<file path="src/rtl/muldiv_unit.sv">
// Iterative multiply/divide unit with architectural HI/LO registers.
// Handles mult/multu/div/divu over ITERS cycles, and mthi/mtlo in a single cycle.
module muldiv_unit #(
    parameter int unsigned DATA_WIDTH     = 32,
    parameter int unsigned BITS_PER_CYCLE = 1
) (
    input  logic                  i_clk,
    input  logic                  i_rst_n,
    input  logic                  i_start,
    input  logic [2:0]            i_operation,
    input  logic [DATA_WIDTH-1:0] i_data_a,
    input  logic [DATA_WIDTH-1:0] i_data_b,
    input  logic                  i_flush,
    output logic [DATA_WIDTH-1:0] o_hi,
    output logic [DATA_WIDTH-1:0] o_lo,
    output logic                  o_busy,
    output logic                  o_done,
    output logic                  o_dz_flag
);

    localparam int unsigned W         = DATA_WIDTH;
    localparam int unsigned ITERS     = DATA_WIDTH / BITS_PER_CYCLE;
    localparam int unsigned CNT_WIDTH = $clog2(ITERS) + 1;

    typedef enum logic [1:0] {StIdle, StCalc, StFix} state_e;

    state_e               state_q;
    logic [CNT_WIDTH-1:0] cnt_q;
    // Multiply: {partial product, remaining multiplier bits}.
    // Divide:   {partial remainder, dividend bits becoming quotient bits}.
    logic [2*W-1:0]       acc_q;
    logic [W-1:0]         mag_a_q;
    logic [W-1:0]         mag_b_q;
    logic [W-1:0]         raw_a_q;
    logic [W-1:0]         hi_q;
    logic [W-1:0]         lo_q;
    logic                 is_div_q;
    logic                 neg_res_q;
    logic                 neg_rem_q;
    logic                 div_zero_q;
    logic                 busy_q;
    logic                 done_q;
    logic                 dz_q;

    logic                 op_signed;
    logic                 a_neg;
    logic                 b_neg;
    logic [W-1:0]         start_mag_a;
    logic [W-1:0]         start_mag_b;

    // Operand magnitudes and signs for a newly issued operation
    always_comb begin
        op_signed   = ~i_operation[0];
        a_neg       = op_signed & i_data_a[W-1];
        b_neg       = op_signed & i_data_b[W-1];
        start_mag_a = a_neg ? -i_data_a : i_data_a;
        start_mag_b = b_neg ? -i_data_b : i_data_b;
    end

    logic [2*W-1:0] acc_step;
    logic [W:0]     rem_t;
    logic [W:0]     sum_t;

    // One CALC iteration: BITS_PER_CYCLE shift-add or restoring-divide steps
    always_comb begin
        acc_step = acc_q;
        rem_t    = '0;
        sum_t    = '0;
        for (int i = 0; i < int'(BITS_PER_CYCLE); i++) begin
            if (is_div_q) begin
                rem_t    = {acc_step[2*W-1:W], acc_step[W-1]};
                acc_step = {acc_step[2*W-2:0], 1'b0};
                if (rem_t >= {1'b0, mag_b_q}) begin
                    rem_t       = rem_t - {1'b0, mag_b_q};
                    acc_step[0] = 1'b1;
                end
                acc_step[2*W-1:W] = rem_t[W-1:0];
            end else begin
                sum_t    = {1'b0, acc_step[2*W-1:W]} + (acc_step[0] ? {1'b0, mag_a_q} : '0);
                acc_step = {sum_t, acc_step[W-1:1]};
            end
        end
    end

    logic [2*W-1:0] prod_fix;
    logic [W-1:0]   quo_fix;
    logic [W-1:0]   rem_fix;

    // Sign correction applied in FIX
    always_comb begin
        prod_fix = neg_res_q ? -acc_q : acc_q;
        quo_fix  = neg_res_q ? -acc_q[W-1:0] : acc_q[W-1:0];
        rem_fix  = neg_rem_q ? -acc_q[2*W-1:W] : acc_q[2*W-1:W];
    end

    // Control FSM, datapath registers and HI/LO
    always_ff @(posedge i_clk or negedge i_rst_n) begin
        if (!i_rst_n) begin
            state_q    <= StIdle;
            cnt_q      <= '0;
            acc_q      <= '0;
            mag_a_q    <= '0;
            mag_b_q    <= '0;
            raw_a_q    <= '0;
            hi_q       <= '0;
            lo_q       <= '0;
            is_div_q   <= 1'b0;
            neg_res_q  <= 1'b0;
            neg_rem_q  <= 1'b0;
            div_zero_q <= 1'b0;
            busy_q     <= 1'b0;
            done_q     <= 1'b0;
            dz_q       <= 1'b0;
        end else begin
            done_q <= 1'b0;
            dz_q   <= 1'b0;
            case (state_q)
                StIdle: begin
                    // Flush in the issue cycle suppresses any request.
                    if (i_start && !i_flush) begin
                        case (i_operation)
                            3'd0, 3'd1, 3'd2, 3'd3: begin
                                is_div_q   <= i_operation[1];
                                neg_res_q  <= a_neg ^ b_neg;
                                neg_rem_q  <= a_neg;
                                div_zero_q <= i_operation[1] & (i_data_b == '0);
                                raw_a_q    <= i_data_a;
                                mag_a_q    <= start_mag_a;
                                mag_b_q    <= start_mag_b;
                                acc_q      <= i_operation[1] ? {{W{1'b0}}, start_mag_a}
                                                             : {{W{1'b0}}, start_mag_b};
                                cnt_q      <= '0;
                                busy_q     <= 1'b1;
                                state_q    <= StCalc;
                            end
                            3'd4:    hi_q <= i_data_a;
                            3'd5:    lo_q <= i_data_a;
                            default: ;
                        endcase
                    end
                end
                StCalc: begin
                    if (i_flush) begin
                        busy_q  <= 1'b0;
                        state_q <= StIdle;
                    end else begin
                        acc_q <= acc_step;
                        cnt_q <= cnt_q + CNT_WIDTH'(1);
                        if (cnt_q == CNT_WIDTH'(ITERS - 1)) begin
                            state_q <= StFix;
                        end
                    end
                end
                StFix: begin
                    busy_q  <= 1'b0;
                    state_q <= StIdle;
                    if (!i_flush) begin
                        done_q <= 1'b1;
                        if (!is_div_q) begin
                            hi_q <= prod_fix[2*W-1:W];
                            lo_q <= prod_fix[W-1:0];
                        end else if (div_zero_q) begin
                            hi_q <= raw_a_q;
                            lo_q <= '1;
                            dz_q <= 1'b1;
                        end else begin
                            hi_q <= rem_fix;
                            lo_q <= quo_fix;
                        end
                    end
                end
                default: begin
                    busy_q  <= 1'b0;
                    state_q <= StIdle;
                end
            endcase
        end
    end

    assign o_hi      = hi_q;
    assign o_lo      = lo_q;
    assign o_busy    = busy_q;
    assign o_done    = done_q;
    assign o_dz_flag = dz_q;

endmodule

</file>
<file path="config.mk">
export PLATFORM = asap7
export DESIGN_NAME = muldiv_unit
export DESIGN_NICKNAME = d
export VERILOG_FILES = /design/src/rtl/muldiv_unit.sv
export SDC_FILE = /design/constraint.sdc
export NUM_CORES = 1
export LEC_CHECK = 0
export BUFFER_PORTS_ARGS = -buffer_cell BUFx2_ASAP7_75t_R
export CAP_MARGIN = 20
export CELL_PAD_IN_SITES_DETAIL_PLACEMENT = 1
export CELL_PAD_IN_SITES_GLOBAL_PLACEMENT = 1
export CORE_AREA = 1 1 30.6 30.8
export CORNER = TC
export CTS_BUF_LIST = BUFx8_ASAP7_75t_R
export CTS_CLUSTER_DIAMETER = 25
export DETAILED_ROUTE_END_ITERATION = 7
export DIE_AREA = 0 0 31.6 31.8
export PLACE_DENSITY_LB_ADDON = 0.2
export SYNTH_ARGS = -nofsm -noshare
export SYNTH_HDL_FRONTEND = slang
export SYNTH_SLANG_ARGS = --single-unit
</file>
<file path="constraint.sdc">
# times in ps, capacitances in fF
create_clock -name i_clk -period 866 [get_ports i_clk]
set_input_delay 86.6 -clock i_clk [delete_from_list [all_inputs] [get_ports i_clk]]
set_output_delay 86.6 -clock i_clk [all_outputs]
set_load 1 [all_outputs]
</file>
==> flow_summary.toml, run 1 <==
[placement]
io_buffers = 137
routabilityCongestion = 0.619
dpl.hpwl_mm = 8.87

[logic_synthesis]
avgSynthCellArea_sq_um = 0.126
synthCells = 2688
synth_area_leader_cell = "DFFASRHQNx1"
ys_top_cells_by_area = "DFFASRHQNx1, XNOR2x2, AO21x1"
synth_area_sq_um = 338
yosysWarnings = 1
ys_ff_latch = 238
ys_types = 42
yosys.area.top_type_share_pct = 26.7
synth-seq-area-share_pct = 26.7

[clocking]
postCtsSetupBuffers = 0
cts_root_buffer = "BUFx8"
cts.repair.resized = 0
cts_tree = "built"
clockBufferDepth = 3
clock_latency_ps = 86
holdBufCountCts = 0
clk_transition_reported_paths_ps = 15
h-tree-depth = 2
cts_buffers = 35
cts_sinks = 238

[routing]
drtAntennaViolNets = 0
viasPerCell = 8.76
drt_iter0_markers = 737
vias = 28200
detail_route.wl_per_cell_um = 3.62
finalWirelength_mm = 11.6
drcViolationCount = 0
first_pass_iters = 6

[setup_path]
critical_path.max_fanout = 31
critPathKind = "flip-flop to flip-flop"
cp-endpoint = "acc_q[51]"
rr_worst_depth = 11
r2r_start = "acc_q[40]"
start_kind = "flip-flop"
critPathArrivalTime_ps = 692
reg2reg_to = "acc_q[51]"
endpoint_kind = "flip-flop"
cp-startpoint = "acc_q[40]"
critPathRequiredTime_ps = 931
reg2reg_slack_ps = 239

[cells_and_area]
fillCellCount = 5568
area.growth.synth_to_final_pct = 7.25
n_antenna_cell = 0
drive_gt1_share_pct = 36.5
final_util_pct = 41.3
final_common_cell = "AO21x1"
mostFrequentLayoutCells = "AO21x1, DFFASRHQNx1, TIEHIx1, XNOR2x2, INVx1"
nets = 2988

[sta]
fmax_ghz = 1.60
setup-violations-final = 0
hold_viol = 0
fin_skew_ps = 5.72
period_share_pct = 72.4
tightestPinTransition_ps = 255
setup_tns_ps = 0
period_needed_ps = 627
grt_setup_unrepaired = "false"
drv_slew = 0
relSlewSlack_pct = 20.3

[global_routing]
grt_usage_pct = 13.5
grt_first_pass_wirelength_mm = 16.4
grt_max_degree = 113
grt_pass1_vias = 24800
grt_overflow_total = 0

[job]
cap_viol_max_count = 0

[outcome]
status = "finished clean"

[power]
p_leak_nw = 263
total_power_w = 0.00222
ir_drop_uv = 1580
cellPowerDensity_nw_per_um2 = 6120

[floorplanning]
num_io_pins = 138
num_rows = 110
die_w_um = 31.6
die-area_sq_um = 1000
core_sq_um = 877
die_h_um = 31.8
initial_utilization_pct = 38.5

[worst_hold_path]
hp-class = "input pin to async pin"
## synthesized netlist by cell type
library cell    n
AND2x2        158
AND3x1         84
AND4x1         51
AND5x1         16
AO211x2         7
AO21x1        306
AO221x1        34
AO222x2         6
AO22x1         13
AO31x2          8
AO32x1         52
AO33x2          1
AOI211x1       12
AOI21x1        55
AOI221x1        2
AOI22x1         4
BUFx2         205
BUFx3           4
DFFASRHQNx1   238
FAx1            2
INVx1         196
MAJx2          27
NAND2x1       173
NAND3x1         5
NOR2x1        169
NOR3x1          3
OA211x2       105
OA21x2        164
OA222x2         3
OA22x2         30
OA31x2          9
OA33x2          1
OAI21x1        48
OAI22x1         9
OR2x2          65
OR3x1         117
OR4x1          16
OR5x1           9
TIEHIx1         1
XNOR2x1         2
XNOR2x2       227
XOR2x2         51
## layer usage
layer  wire length [um]  part of all wire (%)  track usage, %  vias up
M7                    0                     0               0        -
M6                    5                 0.043               0        0
M5                  299                   2.6            2.35        2
M4                 1060                   9.1            2.83      173
M3                 5810                    50            28.6     1898
M2                 4450                    38            31.6    16500
M1                    -                     -               -     9610
## cell type report
type | count | area, sq um | share of cell area, %
Sequential cell | 238 | 90.2 | 24.9
Timing Repair Buffer | 162 | 13.0 | 3.59
Tap cell | 276 | 8.05 | 2.22
Inverter | 196 | 8.60 | 2.38
Clock inverter | 21 | 1.17 | 0.322
Clock buffer | 41 | 7.17 | 1.98
Multi-Input combinational cell | 2044 | 224 | 61.7
Tie cell | 238 | 10.4 | 2.87
## worst max-delay path, stage by stage (launching register included)
cell and delay, ps:
DFFASRHQNx1 116, INVx1 77, AO22x1 50, AO32x1 34
AOI211x1 29, OA211x2 41, OA211x2 78, BUFx3 65
OR3x1 39, XNOR2x2 29, AO32x1 25, AO21x1 18
## cells by family (layout without fill, tap and decap cells)
group                    Yosys count  in the layout  synth area share (%)
flip-flops                       238            238                  26.7
other                              1            238                0.0130
adder cells (fa/ha/maj)           29             29                  1.17
buffers and inverters            405            420                  7.07
AO/OA/AOI/OAI                    869            869                  28.6
AND/OR/NAND/NOR                  866            866                  23.1
XOR/XNOR                         280            280                  13.3
## registers in the layout, summed over array words and instances, names as in the netlist
name / count
acc_q: 64
mag_a_q: 32
mag_b_q: 32
o_hi: 32
o_lo: 32
raw_a_q: 31
cnt_q: 6
state_q: 2
div_zero_q: 1
is_div_q: 1
neg_rem_q: 1
neg_res_q: 1
o_busy: 1
o_done: 1
o_dz_flag: 1
## worst min path at each step
stage	startpoint	endpoint	slack [ps]	cells after the start
2_1_floorplan	cnt_q[5]	state_q[1]	64	1
3_3_place_gp	cnt_q[5]	state_q[1]	69	1
3_5_place_dp	cnt_q[5]	state_q[1]	69	1
4_1_cts	i_rst_n	mag_b_q[8]	15	1
5_1_grt	i_rst_n	mag_b_q[8]	9	1
6_report	i_rst_n	mag_b_q[8]	3	1
## per-stage QoR
stage          instance area (sq um)  instances  setup slack [ps]  hold WS (ps)
4_1_cts                          362       3215               241          15.0
5_1_grt                          362       3216               227          8.61
3_3_place_gp                     353       3152               247          69.3
2_1_floorplan                    348       2925               207          63.9
3_5_place_dp                     353       3153               243          69.2
6_report                         362       3216               239          2.86
## power breakdown
group | total, W | internal [W] | switching [W]
Sequential | 0.000582 | 0.000397 | 0.000185
Combinational | 0.00133 | 0.000686 | 0.000645
Clock | 0.000302 | 0.000166 | 0.000136
Power figures use the tool's default switching activity.
==> run 2: changes to the inputs <==
Clock period 866 ps to 590 ps, I/O delays scaled along.
==> flow_summary.toml, run 2 (synthesis results as in run 1) <==
[sta]
tightestPinTransition_ps = 293
relSlewSlack_pct = 8.55
timing.final.ws_setup_ps = 21.7
setup-violations-final = 0
drv_slew = 0
setup_tns_ps = 0
hold_viol = 0
period_share_pct = 96.3
fmax_ghz = 1.76
period_needed_ps = 568
fin_skew_ps = 7.71
grt_setup_unrepaired = "false"

[clocking]
clock_latency_ps = 91
holdBufCountCts = 23
cts_buffers = 31
cts_sinks = 238
cts_root_buffer = "BUFx8"
h-tree-depth = 1
cts_tree = "built"
clockBufferDepth = 3
postCtsSetupBuffers = 0
cts.repair.resized = 0
clk_transition_reported_paths_ps = 15

[floorplanning]
core_sq_um = 877
num_rows = 110
die-area_sq_um = 1000
die_h_um = 31.8
initial_utilization_pct = 38.5
die_w_um = 31.6
num_io_pins = 138

[routing]
finalWirelength_mm = 11.0
dr_wl_m4_mm = 1.11
first_pass_iters = 4
route.layer.m2.wl_mm = 4.30
drt_iter0_markers = 677
drcViolationCount = 0
viasPerCell = 8.49
dr_wl_m3_mm = 5.35
drtAntennaViolNets = 0
vias = 28000
detail_route.wl_per_cell_um = 3.33

[global_routing]
grt_max_degree = 107
grt_overflow_total = 0
grt_usage_pct = 12.6
grt_first_pass_wirelength_mm = 15.6
grt_pass1_vias = 24700

[placement]
place_ws_ps = 49.7
routabilityCongestion = 0.620
io_buffers = 137
dpl.hpwl_mm = 8.40

[setup_path]
critPathKind = "flip-flop to flip-flop"
start_kind = "flip-flop"
critical_path.max_fanout = 72
critPathRequiredTime_ps = 672
endpoint_kind = "flip-flop"
critPathArrivalTime_ps = 650

[power]
internal_power_w = 0.00185
swShare_pct = 43.0
pwr-share-seq_pct = 23.1
ir_drop_uv = 2110
p_leak_nw = 271
combPwrFrac_pct = 64.2
p_clk_share_pct = 12.7
cellPowerDensity_nw_per_um2 = 8820
p_sw_w = 0.00140

[cells_and_area]
area.growth.synth_to_final_pct = 9.11
largest_register = "acc_q"
nets = 3065
final_common_cell = "AO21x1"
largest_reg_flops = 64
mostFrequentLayoutCells = "AO21x1, DFFASRHQNx1, TIEHIx1, XNOR2x2, INVx1"
n_antenna_cell = 0
drive_gt1_share_pct = 38.0

[worst_hold_path]
hp-class = "input pin to flip-flop"

[job]
cap_viol_max_count = 0

[outcome]
status = "finished clean"
==> run 2: worst paths after layout <==
kind | startpoint | to | slack (ps) | cells after the start
setup / recovery | acc_q[0] | acc_q[60] | 22 | 11
hold / removal | i_data_b[30] | div_zero_q | 6 | 3
setup reg to reg | acc_q[0] | acc_q[60] | 22 | 11
hold reg to reg | cnt_q[5] | state_q[1] | 64 | 1
max in group asynchronous | i_rst_n | acc_q[40] | 443 | 5
min in group asynchronous | i_rst_n | mag_b_q[14] | 17 | 4
==> run 2: final cells by class <==
cell class              count  area [sq um]
tie cells                 238          10.4
repair buffers            243          19.8
flip-flops and latches    238          90.2
clock buffers              38          6.65
fillers                  5521           509
multi-input cells        2044           224
clock inverters            19          1.17
well taps                 276          8.05
inverters                 196          8.60
==> run 2: power by group through the flow <==
stage / sequential, W / clock (W) / combinational [W]
after global routing: 0.000760 / 0.000434 / 0.00216
after floorplan: 0.000679 / 0 / 0.00180
final: 0.000751 / 0.000413 / 0.00209
after global placement: 0.000755 / 0 / 0.00204
after detailed placement: 0.000757 / 0 / 0.00206
after CTS: 0.000748 / 0.000416 / 0.00207
==> run 2: worst max-delay path, stage by stage (launching register included) <==
cell	delay [ps]
DFFASRHQNx1	95
BUFx10	51
NOR2x1	30
XNOR2x2	46
AO32x1	47
AO21x1	37
OA21x2	26
OR3x1	43
AO221x1	36
OR4x1	38
AO32x1	31
AO21x1	23
==> run 2: metal layers <==
| layer | share of wire, % | vias to the layer above | GRT usage, % |
|---|---|---|---|
| M2 | 39 | 16200 | 30.8 |
| M7 | 0 | - | 0 |
| M1 | - | 9762 | - |
| M3 | 49 | 1786 | 26.1 |
| M4 | 10 | 181 | 2.88 |
| M5 | 1.7 | 0 | 1.46 |
| M6 | 0 | 0 | 0 |
==> run 2: stage by stage <==
stage          util, %  hold WS, ps  instances  instance area [sq um]  total power [W]
5_1_grt           42.0        0.239       3292                    368          0.00335
6_report          42.0         6.15       3292                    368          0.00325
3_5_place_dp      40.9         62.9       3210                    359          0.00281
2_1_floorplan        -         37.8       2925                    348          0.00248
3_3_place_gp      40.9         62.6       3209                    359          0.00280
4_1_cts           42.0      0.00484       3290                    368          0.00323
==> run 3: changes to the inputs <==
Settings changed: PLACE_DENSITY from default to 0.73, PLACE_DENSITY_LB_ADDON 0.2 to default.
==> flow_summary.toml, run 3 (synthesis results as in run 1) <==
[outcome]
status = "finished clean"

[worst_hold_path]
hp-class = "input pin to flip-flop"
min_path_cells = 2
holdPathEnd = "raw_a_q[22]"
min_from = "i_data_a[22]"

[setup_path]
r2r_start = "acc_q[0]"
critPathArrivalTime_ps = 616
critical_path.max_fanout = 68
critPathKind = "flip-flop to flip-flop"
start_kind = "flip-flop"
reg2reg_to = "acc_q[57]"
endpoint_kind = "flip-flop"
cpPeakStageDelay_ps = 87
cp_top_family = "compound AO/OA/AOI/OAI gates"
path_cells = "BUFx10 -> NOR2x1 -> XNOR2x2 -> AND4x1 -> OA211x2 -> AO32x1 -> AO211x2 -> AO32x1 -> XOR2x2 -> AO32x1 -> AO21x1"
critPathRequiredTime_ps = 661
slowest_stage = "DFFASRHQNx1"
critPathBufInv = 1
cpMostUsedCell = "AO32x1"
reg2reg_slack_ps = 46
rr_worst_depth = 11

[floorplanning]
num_io_pins = 138
die_h_um = 31.8
num_rows = 110
die-area_sq_um = 1000
die_w_um = 31.6
core_sq_um = 877
initial_utilization_pct = 38.5

[placement]
routabilityCongestion = 0.660
dpl.hpwl_mm = 8.24
placed_cells = 3210
io_buffers = 137

[sta]
period_share_pct = 92.3
fin_skew_ps = 8.83
setup_tns_ps = 0
tightestPinTransition_ps = 259
setup-violations-final = 0
period_needed_ps = 544
fmax_ghz = 1.84
drv_slew = 0
hold_viol = 0
relSlewSlack_pct = 19.2
grt_setup_unrepaired = "false"

[routing]
drtAntennaViolNets = 0
route.layer.m2.wl_mm = 3.91
detail_route.wl_per_cell_um = 3.25
dr_wl_m3_mm = 5.43
drcViolationCount = 0
dr_wl_m4_mm = 1.10
viasPerCell = 8.55
first_pass_iters = 4
finalWirelength_mm = 10.7
drt_iter0_markers = 773
vias = 28100

[cells_and_area]
final_util_pct = 42.0
n_antenna_cell = 0
final_cells = 3289
largest_register = "acc_q"
area.growth.synth_to_final_pct = 9.14
nets = 3062
largest_reg_flops = 64
mostFrequentLayoutCells = "AO21x1, DFFASRHQNx1, TIEHIx1, XNOR2x2, INVx1"
drive_gt1_share_pct = 38.3
fillCellCount = 5556
final_common_cell = "AO21x1"

[clocking]
cts_tree = "built"
cts_buffers = 30
cts_root_buffer = "BUFx8"
clk_transition_reported_paths_ps = 16
clockBufferDepth = 3
cts.repair.resized = 0
clock_latency_ps = 91
cts_sinks = 238
h-tree-depth = 1

[power]
cellPowerDensity_nw_per_um2 = 8820
ir_drop_uv = 2290
p_leak_nw = 272

[global_routing]
grt_overflow_total = 0
grt_max_degree = 101
grt_pass1_vias = 25300
grt_usage_pct = 12.4
grt_first_pass_wirelength_mm = 15.5

[job]
cap_viol_max_count = 0
[run 3: worst max-delay path by stage]
| stage | cells after the start | slack, ps | to | from |
|---|---|---|---|---|
| global route | 11 | 39 | acc_q[57] | acc_q[0] |
| CTS | 11 | 67 | acc_q[57] | acc_q[0] |
| floorplan | 17 | 2 | acc_q[57] | acc_q[0] |
| global placement | 11 | 55 | acc_q[30] | i_data_b[0] |
| detailed placement | 11 | 52 | acc_q[30] | i_data_b[0] |
| finish | 11 | 46 | acc_q[57] | acc_q[0] |
[run 3: power breakdown]
part	leakage [nW]	total [W]	internal (W)	switching, W
Sequential	41.9	0.000750	0.000582	0.000169
Clock	9.94	0.000416	0.000224	0.000192
Combinational	220	0.00208	0.00105	0.00103
[run 3: layout make-up]
type	count	area (sq um)	area share (%)
tie	238	10.4	2.82
sequential	238	90.2	24.5
inverter	196	8.60	2.33
clock inverter	18	1.02	0.277
timing repair buffer	241	20.1	5.44
tap	276	8.05	2.18
clock buffer	38	6.65	1.80
multi-input combinational	2044	224	60.7
[run 3: repair_timing]
item | 4_1_cts | 5_1_grt
hold buffers | 14 | 8
hold endpoints to repair | 81 | 50
setup buffers | 0 | 0
[run 3: per-layer routing]
layer / track usage, % / vias to the layer above / part of all wire, %
M2: 29.0 / 16100 / 37
M7: 0 / - / 0
M6: 0 / 0 / 0
M1: - / 9757 / -
M3: 26.7 / 2076 / 51
M4: 2.05 / 188 / 10
M5: 2.00 / 0 / 2.4
[run 3: metrics by stage]
step	hold WS (ps)	setup slack, ps	power (W)	area, sq um
final	3.82	45.6	0.00325	369
after global routing	0.639	39.0	0.00335	369
after CTS	0.204	67.0	0.00323	368
after detailed placement	68.2	52.2	0.00281	359
after global placement	67.2	54.6	0.00278	359
after floorplan	37.8	2.42	0.00248	348
